==> config.mk <==
export PLATFORM = ihp-sg13g2
export DESIGN_NAME = shrg_frame
export DESIGN_NICKNAME = d
export VERILOG_FILES = /design/src/rtl/shrg_frame.sv
export SDC_FILE = /design/constraint.sdc
export NUM_CORES = 1
export LEC_CHECK = 0
export BUFFER_PORTS_ARGS = -buffer_cell sg13g2_buf_2
export CORE_AREA = 20 20 83 86
export CTS_BUF_LIST = sg13g2_buf_8
export DETAILED_ROUTE_END_ITERATION = 12
export DIE_AREA = 0 0 103 106
export GPL_TIMING_DRIVEN = 0
export PLACE_DENSITY = 0.79
export SLEW_MARGIN = 20
export SYNTH_ARGS = -nofsm -noshare
export SYNTH_HDL_FRONTEND = slang
export SYNTH_SLANG_ARGS = --single-unit
export TNS_END_PERCENT = 20
==> constraint.sdc <==
create_clock -name clk -period 0.8 [get_ports clk]
set_input_delay 0.2 -clock clk [delete_from_list [all_inputs] [get_ports clk]]
set_output_delay 0.2 -clock clk [all_outputs]
set_load 0.005 [all_outputs]
==> src/rtl/shrg_frame.sv <==
// -----------------------------------------------------------------------------
// shrg_frame -- parametrised framed shift register.
//
// Deserialises serial bits into a parallel word, serialises a loaded word, or
// does both at once. It supports bidirectional shift, rotate and parallel load.
// A shift counter marks frames of N shifts/rotates with a one-cycle
// frame_done pulse.
//
// Optional build macro:
//   SHRG_AUTOLATCH_EN -- when defined, the edge that completes a frame also
//                        copies the post-shift buffer into o. This overrides
//                        a simultaneous set and is suppressed by clr.
//
// Ports:
//   clk        in   clock, rising edge
//   reset      in   asynchronous active-low reset
//   data       in   serial input bit
//   i          in   [N-1:0] parallel load word
//   mode       in   [1:0] 00 hold, 01 shift, 10 load, 11 rotate
//   dir        in   0 shifts toward the MSB, 1 shifts toward the LSB
//   clr        in   synchronous clear of buffer and counter
//   set        in   copy the pre-edge buffer into o
//   o          out  [N-1:0] latched parallel output (registered)
//   so         out  serial output: buf[N-1] (dir=0) or buf[0] (dir=1)
//   cnt        out  [CW-1:0] shifts/rotates in the current frame, 0..N-1
//   frame_done out  one-cycle pulse after the N-th shift/rotate of a frame
// -----------------------------------------------------------------------------
module shrg_frame #(
  parameter int N  = 8,
  parameter int CW = $clog2(N)
) (
  input  logic          clk,
  input  logic          reset,
  input  logic          data,
  input  logic [N-1:0]  i,
  input  logic [1:0]    mode,
  input  logic          dir,
  input  logic          clr,
  input  logic          set,
  output logic [N-1:0]  o,
  output logic          so,
  output logic [CW-1:0] cnt,
  output logic          frame_done
);

  typedef enum logic [1:0] {
    MODE_HOLD  = 2'b00,
    MODE_SHIFT = 2'b01,
    MODE_LOAD  = 2'b10,
    MODE_ROT   = 2'b11
  } mode_e;

  mode_e         mode_s;
  logic [N-1:0]  buf_q, buf_d;
  logic [N-1:0]  o_q, o_d;
  logic [CW-1:0] cnt_q, cnt_d;
  logic          done_q, done_d;
  logic          fill_bit;

  assign mode_s = mode_e'(mode);

  // NOTE: every signal driven here gets a default first, so no path can leave
  // one unassigned and infer a latch.
  always_comb begin
    buf_d    = buf_q;
    cnt_d    = cnt_q;
    done_d   = 1'b0;
    o_d      = o_q;
    fill_bit = data;

    // set samples the pre-edge buffer regardless of mode or clr.
    if (set) o_d = buf_q;

    if (clr) begin
      buf_d = '0;
      cnt_d = '0;
    end else begin
      case (mode_s)
        MODE_HOLD: ;
        MODE_LOAD: begin
          buf_d = i;
          cnt_d = '0;
        end
        MODE_SHIFT, MODE_ROT: begin
          // Rotate feeds back the bit falling off the leading end.
          if (mode_s == MODE_ROT) fill_bit = dir ? buf_q[0] : buf_q[N-1];
          buf_d = dir ? {fill_bit, buf_q[N-1:1]} : {buf_q[N-2:0], fill_bit};
          if (cnt_q == CW'(N - 1)) begin
            cnt_d  = '0;
            done_d = 1'b1;
          end else begin
            cnt_d = cnt_q + CW'(1);
          end
        end
        default: ;
      endcase
    end

`ifdef SHRG_AUTOLATCH_EN
    // done_d is only raised when clr is low, so clr suppresses autolatch.
    if (done_d) o_d = buf_d;
`else
`endif
  end

  // NOTE: state registers use non-blocking assignments so every flop samples
  // the pre-edge values computed above.
  always_ff @(posedge clk or negedge reset) begin
    if (!reset) begin
      buf_q  <= '0;
      o_q    <= '0;
      cnt_q  <= '0;
      done_q <= 1'b0;
    end else begin
      buf_q  <= buf_d;
      o_q    <= o_d;
      cnt_q  <= cnt_d;
      done_q <= done_d;
    end
  end

  assign o          = o_q;
  assign cnt        = cnt_q;
  assign frame_done = done_q;
  assign so         = dir ? buf_q[0] : buf_q[N-1];

endmodule

# Yosys cells after proc, flatten, opt, wreduce, memory -nomap -nowiden
# Cells that the tools add are included.
[classes]
n_addsub = 1
n_eq_ne = 4
mux = 11
n_reduce_logical = 2
[op_table]
columns = ["operator", "n"]
rows = [
  ["8-bit two-way mux", 2],
  ["8-bit case mux with 2 select lines", 1],
  ["3-bit two-way mux", 2],
  ["3-bit case mux with 2 select lines", 1],
  ["1-bit two-way mux", 5],
  ["2-bit equality test (second input constant)", 2],
  ["3-bit by 1-bit adder with 3-bit output (second input constant)", 1],
  ["3-bit equality test (second input constant)", 1],
  ["3-bit nonzero test", 1],
  ["2-bit by 1-bit equality test with 1-bit output (second input constant)", 1],
  ["2-bit OR reduction", 1],
]
[totals]
reg_bits = 20
inputBits = 16
output_inout_bits = 13
elab_cells = 22

# Longest topological paths before layout
# Gate-level depths: netlist (run 1).
[logic_depth]
ltp_word = 5
mapped_depth = 4
mapped_depth_nobuf = 3

# Worst setup path after synthesis (run 1)
# Ideal clock, no wire load.
[synth_path]
kind = "input-to-reg"
from = "in dir"
to = "reg buf_q[1]"
setup_ns = 0.121
arrival_time_ns = 0.504
required_ns = 0.679
setup_slack_ns = 0.175
path_stages = 4
n_path_buf = 1
cell_sequence = "buf_16 -> mux2_1 -> nand2_2 -> a21oi_2"
[synth_via]
elab_chain_len = 3
[synth_lines]
columns = ["element", "line_no", "text"]
rows = [
  ["from (decl)", "37", "input logic dir,"],
  ["8-bit two-way mux", "87", "buf_d = dir ? {fill_bit, buf_q[N-1:1]} : {buf_q[N-2:0], fill_bit};"],
  ["8-bit case mux with 2 select lines", "78", "case (mode_s)"],
  ["8-bit two-way mux", "74", "if (clr) begin"],
  ["to (signal assigned)", "115", "buf_q <= buf_d;"],
  ["to (decl)", "54", "logic [N-1:0] buf_q, buf_d;"],
]
# No other way between the ends.
# A chain may end at the register's enable or synchronous reset.

# Final worst setup path (run 1)
[layout_path]
from = "in dir"
to = "out so"
[layout_via]
elab_chain_len = 1
[layout_lines]
columns = ["element", "line_no", "text"]
rows = [
  ["1-bit two-way mux", "125", "assign so = dir ? buf_q[0] : buf_q[N-1];"],
  ["to (decl)", "41", "output logic so,"],
]
# No other way between the ends.

==> reports/metrics.yaml, run 1 <==
finish:
  nNetsFinal: 153
  layout-drive-gt1-share_pct: 45.9
  antenna_cells: 0
  seqCellArea_um2: 980
  layoutNonFillerInstCount: 135
  fin_area_um2: 2520
  fin_util_pct: 66.8
  area_growth_pct: 21.7
  num-fill-cells: 185
  multi_input_area_um2: 929
placed_design:
  port_buffers: 27
  dpl-instance-area_um2: 2370
  gp_congestion: 0.508
  dp_hpwl_mm: 2.84
  dp_slack_ps: -333
  placed_cells: 130
pwr:
  switchingPower_mw: 0.381
  p_comb_share_pct: 11.5
  clock_power_share_pct: 28.7
  switching_share_pct: 15.6
  leakage_nw: 96.8
  power_mw: 2.45
  ir_worst_vdd_mv: 8.61
  seqPwrFrac_pct: 59.8
  powerDensity_nw_per_um2: 970
  internal-power_mw: 2.06
timing:
  period_needed_ps: 774
  max-slew-margin-rel_pct: 90.8
  hold_slack_ps: 288
  setup_tns_ps: 0
  fmax_mhz: 1290
  min_period_over_period_pct: 96.8
  final_max_slew_viol_count: 0
  finalClockSkew_ps: 0.925
  timing_hold_violations_final: 0
  drv_fanout: 0
  rsz0062_at_grt: "false"
  setup_viol: 0
  tightest_slew_ps: 231
  setup_slack_ps: 25.9
global_routing:
  grt_pass1_wl_mm: 5.82
  grt_pass1_vias: 888
  grt_start_max_net_pins: 9
  grt_overflow_total: 0
  antenna_found_initial: 0
  gr-usage-all-layers_pct: 4.99
synth:
  synth_nets: 111
  synth_cells: 95
  synth-seq-cells: 20
  synth.yosys.seq_area_share_pct: 47.3
  ys_warn_count: 1
  syn_avg_cell_area_um2: 21.8
  synth_area_um2: 2070
  ys.flop_type: "dfrbpq_1"
  synth.distinct_cells: 24
drt:
  firstDrtPassIters: 4
  drt_wl_total_mm: 3.60
  routedWlPerCell_um: 26.7
  drc: 0
  viasPerCell: 6.08
  vias: 821
  drt-metal2-wl_mm: 2.10
  ant_nets: 0
  wl_metal3_mm: 1.45
  wl_metal4_um: 54
  drtIter0Drc: 60
flow_run:
  cap_violations: 0
clock_tree:
  clk_pin_slew_ps: 20
  clk_latency_ps: 140
  cts_root_buf: "buf_8"
  cts_tree: "done"
  numCtsBuffers: 5
  htree_levels: 2
  clockBufferDepth: 2
  cts.sinks: 20
floorplanning:
  die_w_um: 103
  dieHeight_um: 106
  taps: 0
  die_area_um2: 10900
  ioPinCount: 29
  num_rows: 16
  core-area_um2: 3770
  initial_core_util_pct: 54.9
setup_path:
  arrival_ps: 570
  rr_endpoint: "cnt[2]"
  path_max_fanout: 3
  crit_path_start: "dir"
  start_kind: "input port"
  regToRegSetupSlack_ps: 120
  critical_path.endpoint: "so"
  required_ps: 600
  r2r_start: "cnt[0]"
  crit_type: "in2out"
  worst-r2r-cell-count: 3
  crit_path_end_kind: "output pin"
worst_hold_path:
  hold_path_class: "in2reg"
status:
  status: "complete, no violations"
cell families (layout without fill, tap and decap cells):
family                 after synthesis  in the layout  synth area share [%]
AO/OA/AOI/OAI                       13             13                  7.27
XOR/XNOR                             1              1                 0.701
buffers and inverters                6             46                  7.80
flip-flops                          20             20                  47.3
multiplexers                        24             24                  21.3
AND/OR/NAND/NOR                     31             31                  15.6
layout make-up:
class / count / share of cell area [%]
flip-flops and latches: 20 / 38.9
multi-input cells: 69 / 36.9
repair buffers: 35 / 13.2
plain buffers: 6 / 6.41
clock buffers: 5 / 4.68
cell usage after synthesis (3+ instances only):
cell       n  area (um^2)
dfrbpq_1  20          980
mux2_1    21          381
nor2_1     3         21.8
nand2_2    5         54.4
nand2b_2   5         72.6
nand2b_1   4         36.3
a22oi_1    3         32.5
a21oi_2    5         72.6
a21oi_1    5         45.4
nand2_1    4         29.0
mux2_2     3         59.9
layer usage:
| layer | up-vias | share of wire [%] | global-route usage [%] |
|---|---|---|---|
| Metal3 | 12 | 40 | 7.11 |
| Metal1 | 435 | - | - |
| Metal5 | - | 0 | 0 |
| Metal2 | 374 | 58 | 13.7 |
| Metal4 | 0 | 1.5 | 0.138 |
worst min-delay path by stage:
| stage | cells past startpoint | to | from |
|---|---|---|---|
| after floorplan | 0 | buf_q[0] | reset |
| after global placement | 1 | o[2] | o[2] |
| after detailed placement | 1 | o[1] | o[1] |
| after CTS | 3 | buf_q[0] | clr |
| after global routing | 3 | buf_q[0] | clr |
| final | 3 | buf_q[0] | clr |
power by group through the flow:
stage	clock (mW)	combinational [mW]	sequential, mW
floorplan	0	0.174	1.47
CTS	0.712	0.282	1.46
global placement	0	0.262	1.47
detailed placement	0	0.276	1.47
finish	0.702	0.281	1.46
global route	0.749	0.303	1.47
state kept, by name, summed over array words and instances, names as in the netlist:
name / cells
buf_q: 8
frame_done: 1
o: 8
cnt: 3
layout by cell type (no fill, tap or decap):
master and count:
buf_2 28, mux2_1 21, dfrbpq_1 20, buf_8 7
a21oi_1 5, nand2b_2 5, nand2_2 5, a21oi_2 5
buf_4 5, nand2b_1 4, nand2_1 4, buf_1 4
a22oi_1 3, nor2_1 3, mux2_2 3, nor2b_1 2
nor4_1 2, buf_16 2, xor2_1 1, nand3b_1 1
and2_1 1, nor2b_2 1, and4_1 1, nand3_1 1
nor2_2 1
worst max-delay path, cell delays in order:
cell,delay [ps]
buf_4,80
buf_16,70
mux2_1,150
buf_2,80
repair_timing:
action / 4_1_cts / 5_1_grt
gates resized for setup: 6 / 2
endpoints found under the setup margin: 7 / 8
pin swaps: 0 / 0
setup buffers: 0 / 0
hold buffers: 0 / 0
Note: power is estimated with default switching activity, not from simulation.
==> run 2, diff against run 1 <==
--- a/config.mk
+++ b/config.mk
@@ -5,6 +5,7 @@
 export SDC_FILE = /design/constraint.sdc
 export NUM_CORES = 1
 export LEC_CHECK = 0
+export ABC_CLOCK_PERIOD_IN_PS = 940
 export BUFFER_PORTS_ARGS = -buffer_cell sg13g2_buf_2
 export CORE_AREA = 20 20 83 86
 export CTS_BUF_LIST = sg13g2_buf_8
@@ -12,6 +13,7 @@
 export DIE_AREA = 0 0 103 106
 export GPL_TIMING_DRIVEN = 0
 export PLACE_DENSITY = 0.79
+export RECOVER_POWER = 50
 export SLEW_MARGIN = 20
 export SYNTH_ARGS = -nofsm -noshare
 export SYNTH_HDL_FRONTEND = slang
==> constraint.sdc (replaced) <==
create_clock -name clk -period 0.94 [get_ports clk]
set_input_delay 0.235 -clock clk [delete_from_list [all_inputs] [get_ports clk]]
set_output_delay 0.235 -clock clk [all_outputs]
set_load 0.005 [all_outputs]
==> run 2 against run 1 <==
  * Register-to-register slack better by 170 ps
  * Final area shrank 2.0%
  * First-iteration DRC count fell by 6.7%
  * Count of clock-buffer cells in the layout is the same
  * Total power decreased by 16%
  * Die area unchanged
  * Sequential power shrank 15%
  * Highest routed layer unchanged
  * Sequential share of layout area is 0.80 points higher
  * Core utilization fell by 1.3 points
  * Clock skew hardly changed
  * Via count fell by 0.85%
  * Global-route usage about the same
==> reports/metrics.yaml, run 2 (synthesis results as in run 1) <==
setup_path:
  start_kind: "input port"
  rr_endpoint: "cnt[2]"
  crit_path_end_kind: "register"
  path_max_fanout: 8
  crit_type: "in2reg"
  arrival_ps: 900
  r2r_start: "cnt[0]"
  worst-r2r-cell-count: 3
  crit_path_start: "mode[0]"
  critical_path.endpoint: "buf_q[5]"
  regToRegSetupSlack_ps: 290
  required_ps: 950
clock_tree:
  clk_pin_slew_ps: 20
  cts_root_buf: "buf_8"
  htree_levels: 2
  clk_latency_ps: 140
  postCtsSetupBuffers: 0
  clockBufferDepth: 2
  numCtsBuffers: 5
  cts.sinks: 20
  cts_tree: "done"
  cts_hold_repair.buffers: 0
pwr:
  clock_power_share_pct: 28.8
  internal-power_mw: 1.74
  switchingPower_mw: 0.320
  ir_worst_vdd_mv: 7.28
  leakage_nw: 96.9
  powerDensity_nw_per_um2: 836
  p_comb_share_pct: 11.0
  switching_share_pct: 15.5
  seqPwrFrac_pct: 60.3
  power_mw: 2.07
global_routing:
  grt_pass1_wl_mm: 5.77
  grt_start_max_net_pins: 9
  antenna_found_initial: 0
  grt_pass1_vias: 890
  gr-usage-all-layers_pct: 4.95
  grt_overflow_total: 0
timing:
  setup_viol: 0
  setup_slack_ps: 56.8
  fmax_mhz: 1130
  period_needed_ps: 883
  timing_hold_violations_final: 0
  min_period_over_period_pct: 94.0
  max-slew-margin-rel_pct: 90.7
  finalClockSkew_ps: 0.573
  tightest_slew_ps: 233
  rsz0062_at_grt: "false"
  setup_tns_ps: 0
  drv_fanout: 0
  final_max_slew_viol_count: 0
drt:
  ant_nets: 0
  viasPerCell: 6.03
  routedWlPerCell_um: 26.4
  drtIter0Drc: 56
  firstDrtPassIters: 4
  vias: 814
  drc: 0
  drt_wl_total_mm: 3.56
placed_design:
  dp_slack_ps: -228
  dp_hpwl_mm: 2.84
  port_buffers: 27
  gp_congestion: 0.508
finish:
  nNetsFinal: 153
  layout_common_cells: "21 x mux2_1, 20 x dfrbpq_1, 18 x buf_1, 18 x buf_2, 7 x buf_8"
  final_common_cell: "mux2_1"
  antenna_cells: 0
  num-fill-cells: 195
  layout-drive-gt1-share_pct: 34.8
  fin_util_pct: 65.4
  area_growth_pct: 19.3
floorplanning:
  dieHeight_um: 106
  die_w_um: 103
  initial_core_util_pct: 54.9
  num_rows: 16
  die_area_um2: 10900
  core-area_um2: 3770
  taps: 0
  ioPinCount: 29
worst_hold_path:
  hp-start: "o[7]"
  hold_path_class: "reg2reg"
flow_run:
  cap_violations: 0
status:
  status: "complete, no violations"
==> run 2: timing repair <==
action                     in CTS  in global routing
resized for setup               2                  1
pin swaps                       0                  0
gates cloned                    0                  0
setup endpoints to repair       6                  5
==> run 2: area by class of cell <==
cell class              instances  area (um^2)  area share (%)
plain buffers                   6          160            6.47
clock buffers                   5          118            4.78
multi-input cells              69          925            37.5
flip-flops and latches         20          980            39.7
repair buffers                 35          287            11.6
==> run 2: worst min path at each step <==
stage | slack (ps) | cells past startpoint | to
floorplan | 300 | 2 | cnt[2]
global route | 320 | 1 | o[6]
CTS | 320 | 1 | o[6]
finish | 310 | 1 | o[7]
detailed placement | 310 | 1 | o[1]
global placement | 310 | 1 | o[2]
==> run 2: layer usage <==
layer	routed length [um]	vias up	track usage, %
Metal1	-	433	-
Metal2	2060	373	13.6
Metal3	1450	8	7.11
Metal4	47	0	0.138
Metal5	0	-	0
==> run 2: worst max-delay path, stage by stage <==
cell and delay (ps):
buf_2 70, buf_8 80, buf_2 110, buf_8 90
buf_2 120, nand2b_2 130, a21oi_2 50
==> run 2: through the flow <==
stage / hold slack (ps) / std cells / cell area (um^2)
2_1_floorplan: 303 / 95 / 2070
3_3_place_gp: 307 / 122 / 2320
3_5_place_dp: 309 / 130 / 2370
4_1_cts: 317 / 135 / 2490
5_1_grt: 323 / 135 / 2470
6_report: 314 / 135 / 2470
==> run 2: power groups by stage <==
| stage | Clock, mW | Sequential (mW) | Combinational, mW |
|---|---|---|---|
| 2_1_floorplan | 0 | 1.25 | 0.148 |
| 3_3_place_gp | 0 | 1.25 | 0.223 |
| 3_5_place_dp | 0 | 1.26 | 0.235 |
| 4_1_cts | 0.606 | 1.25 | 0.237 |
| 5_1_grt | 0.638 | 1.25 | 0.246 |
| 6_report | 0.594 | 1.24 | 0.227 |
==> run 3, diff against run 2 <==
--- a/config.mk
+++ b/config.mk
@@ -5,7 +5,7 @@
 export SDC_FILE = /design/constraint.sdc
 export NUM_CORES = 1
 export LEC_CHECK = 0
-export ABC_CLOCK_PERIOD_IN_PS = 940
+export ABC_CLOCK_PERIOD_IN_PS = 1100
 export BUFFER_PORTS_ARGS = -buffer_cell sg13g2_buf_2
 export CORE_AREA = 20 20 83 86
 export CTS_BUF_LIST = sg13g2_buf_8
==> constraint.sdc (replaced) <==
create_clock -name clk -period 1.1 [get_ports clk]
set_input_delay 0.22 -clock clk [delete_from_list [all_inputs] [get_ports clk]]
set_output_delay 0.22 -clock clk [all_outputs]
set_load 0.005 [all_outputs]
==> run 3 against run 2 <==
  * Non-clock buffer count is the same
  * Wire length grew 0.96%
  * Sequential power shrank 15%
  * Critical path type unchanged
==> reports/metrics.yaml, run 3 (synthesis results as in run 1) <==
floorplanning:
  die_w_um: 103
  num_rows: 16
  core-area_um2: 3770
  ioPinCount: 29
  initial_core_util_pct: 54.9
  taps: 0
  die_area_um2: 10900
  dieHeight_um: 106
drt:
  drc: 0
  routedWlPerCell_um: 26.6
  vias: 817
  drtIter0Drc: 64
  viasPerCell: 6.05
  firstDrtPassIters: 2
  ant_nets: 0
  drt_wl_total_mm: 3.59
clock_tree:
  numCtsBuffers: 5
  cts_tree: "done"
  htree_levels: 2
  cts_root_buf: "buf_8"
  post_cts_resized: 0
  clockBufferDepth: 2
  clk_pin_slew_ps: 20
  postCtsSetupBuffers: 0
  cts.sinks: 20
  cts_hold_repair.buffers: 0
  clk_latency_ps: 140
finish:
  area_growth_pct: 19.0
  antenna_cells: 0
  fin_area_um2: 2460
  nNetsFinal: 153
  layoutNonFillerInstCount: 135
  layout-drive-gt1-share_pct: 32.6
  layout_common_cells: "21 x mux2_1, 21 x buf_1, 20 x dfrbpq_1"
global_routing:
  grt_pass1_wl_mm: 5.72
  antenna_found_initial: 0
  grt_start_max_net_pins: 9
  grt_pass1_vias: 886
  gr-usage-all-layers_pct: 4.92
  grt_overflow_total: 0
setup_path:
  cp_cell_sequence: "buf_2 > buf_8 > buf_1 > buf_8 > buf_1 > nand2b_2 > a21oi_2"
  critPathMaxStageDelay_ps: 180
  arrival_ps: 1020
  crit_type: "in2reg"
  start_kind: "input port"
  path_max_fanout: 8
  crit_path_end_kind: "register"
  cp_slowest_cell: "buf_1"
  required_ps: 1110
placed_design:
  dpl-instance-area_um2: 2370
  gp_congestion: 0.508
  dp_hpwl_mm: 2.84
  placed_cells: 130
  dp_slack_ps: -53.5
  port_buffers: 27
timing:
  timing_hold_violations_final: 0
  setup_tns_ps: 0
  max-slew-margin-rel_pct: 90.7
  final_max_slew_viol_count: 0
  min_period_over_period_pct: 92.0
  rsz0062_at_grt: "false"
  fmax_mhz: 989
  finalClockSkew_ps: 0.852
  tightest_slew_ps: 234
  setup_viol: 0
  drv_fanout: 0
  period_needed_ps: 1010
  setup_slack_ps: 88.4
status:
  status: "complete, no violations"
pwr:
  power_mw: 1.77
  ir_worst_vdd_mv: 6.26
  leakage_nw: 97.1
  powerDensity_nw_per_um2: 716
flow_run:
  cap_violations: 0
worst_hold_path:
  hold_path_class: "in2reg"
-- run 3: cell count changes in the layout (fill, tap and decap cells not counted) --
| cell | change |
|---|---|
| buf_1 | +3 |
| buf_2 | -3 |
-- run 3: path summary, 6_finish.rpt --
check	startpoint	end	slack [ps]	depth (start not counted)
setup / recovery	mode[0]	buf_q[5]	90	7
hold / removal	clr	buf_q[0]	300	3
setup reg to reg	cnt[0]	cnt[2]	440	3
hold reg to reg	o[7]	o[7]	310	1
max in group asynchronous	reset	o[4]	370	3
min in group asynchronous	reset	o[6]	420	2
-- run 3: cell type report --
| cell class | count | area [um^2] |
|---|---|---|
| Fill cell | 195 | 1310 |
| Sequential cell | 20 | 980 |
| Multi-Input combinational cell | 69 | 925 |
| Timing Repair Buffer | 35 | 281 |
| Buffer | 6 | 160 |
| Clock buffer | 5 | 118 |
-- run 3: through the flow --
step           hold WS (ps)  util (%)
6_report                302      65.3
5_1_grt                 319      65.3
4_1_cts                 303      66.0
3_5_place_dp            309      62.9
3_3_place_gp            307      61.3
2_1_floorplan           303         -
-- run 3: report_power, final --
| group | switching (mW) | internal (mW) | total [mW] |
|---|---|---|---|
| Sequential | 0.0233 | 1.04 | 1.06 |
| Combinational | 0.0771 | 0.116 | 0.193 |
| Clock | 0.175 | 0.334 | 0.509 |
-- run 3: layer usage --
metal | track usage (%) | wire (um) | vias to the layer above
Metal4 | 0.138 | 28 | 0
Metal1 | - | - | 433
Metal3 | 7.14 | 1460 | 5
Metal5 | 0 | 0 | -
Metal2 | 13.4 | 2110 | 379
-- run 3: worst max-delay path: cells and delay by family --
family	cells	cell delay [ps]
buffers and inverters	5	600
AO/OA/AOI/OAI	1	50
AND/OR/NAND/NOR	1	150
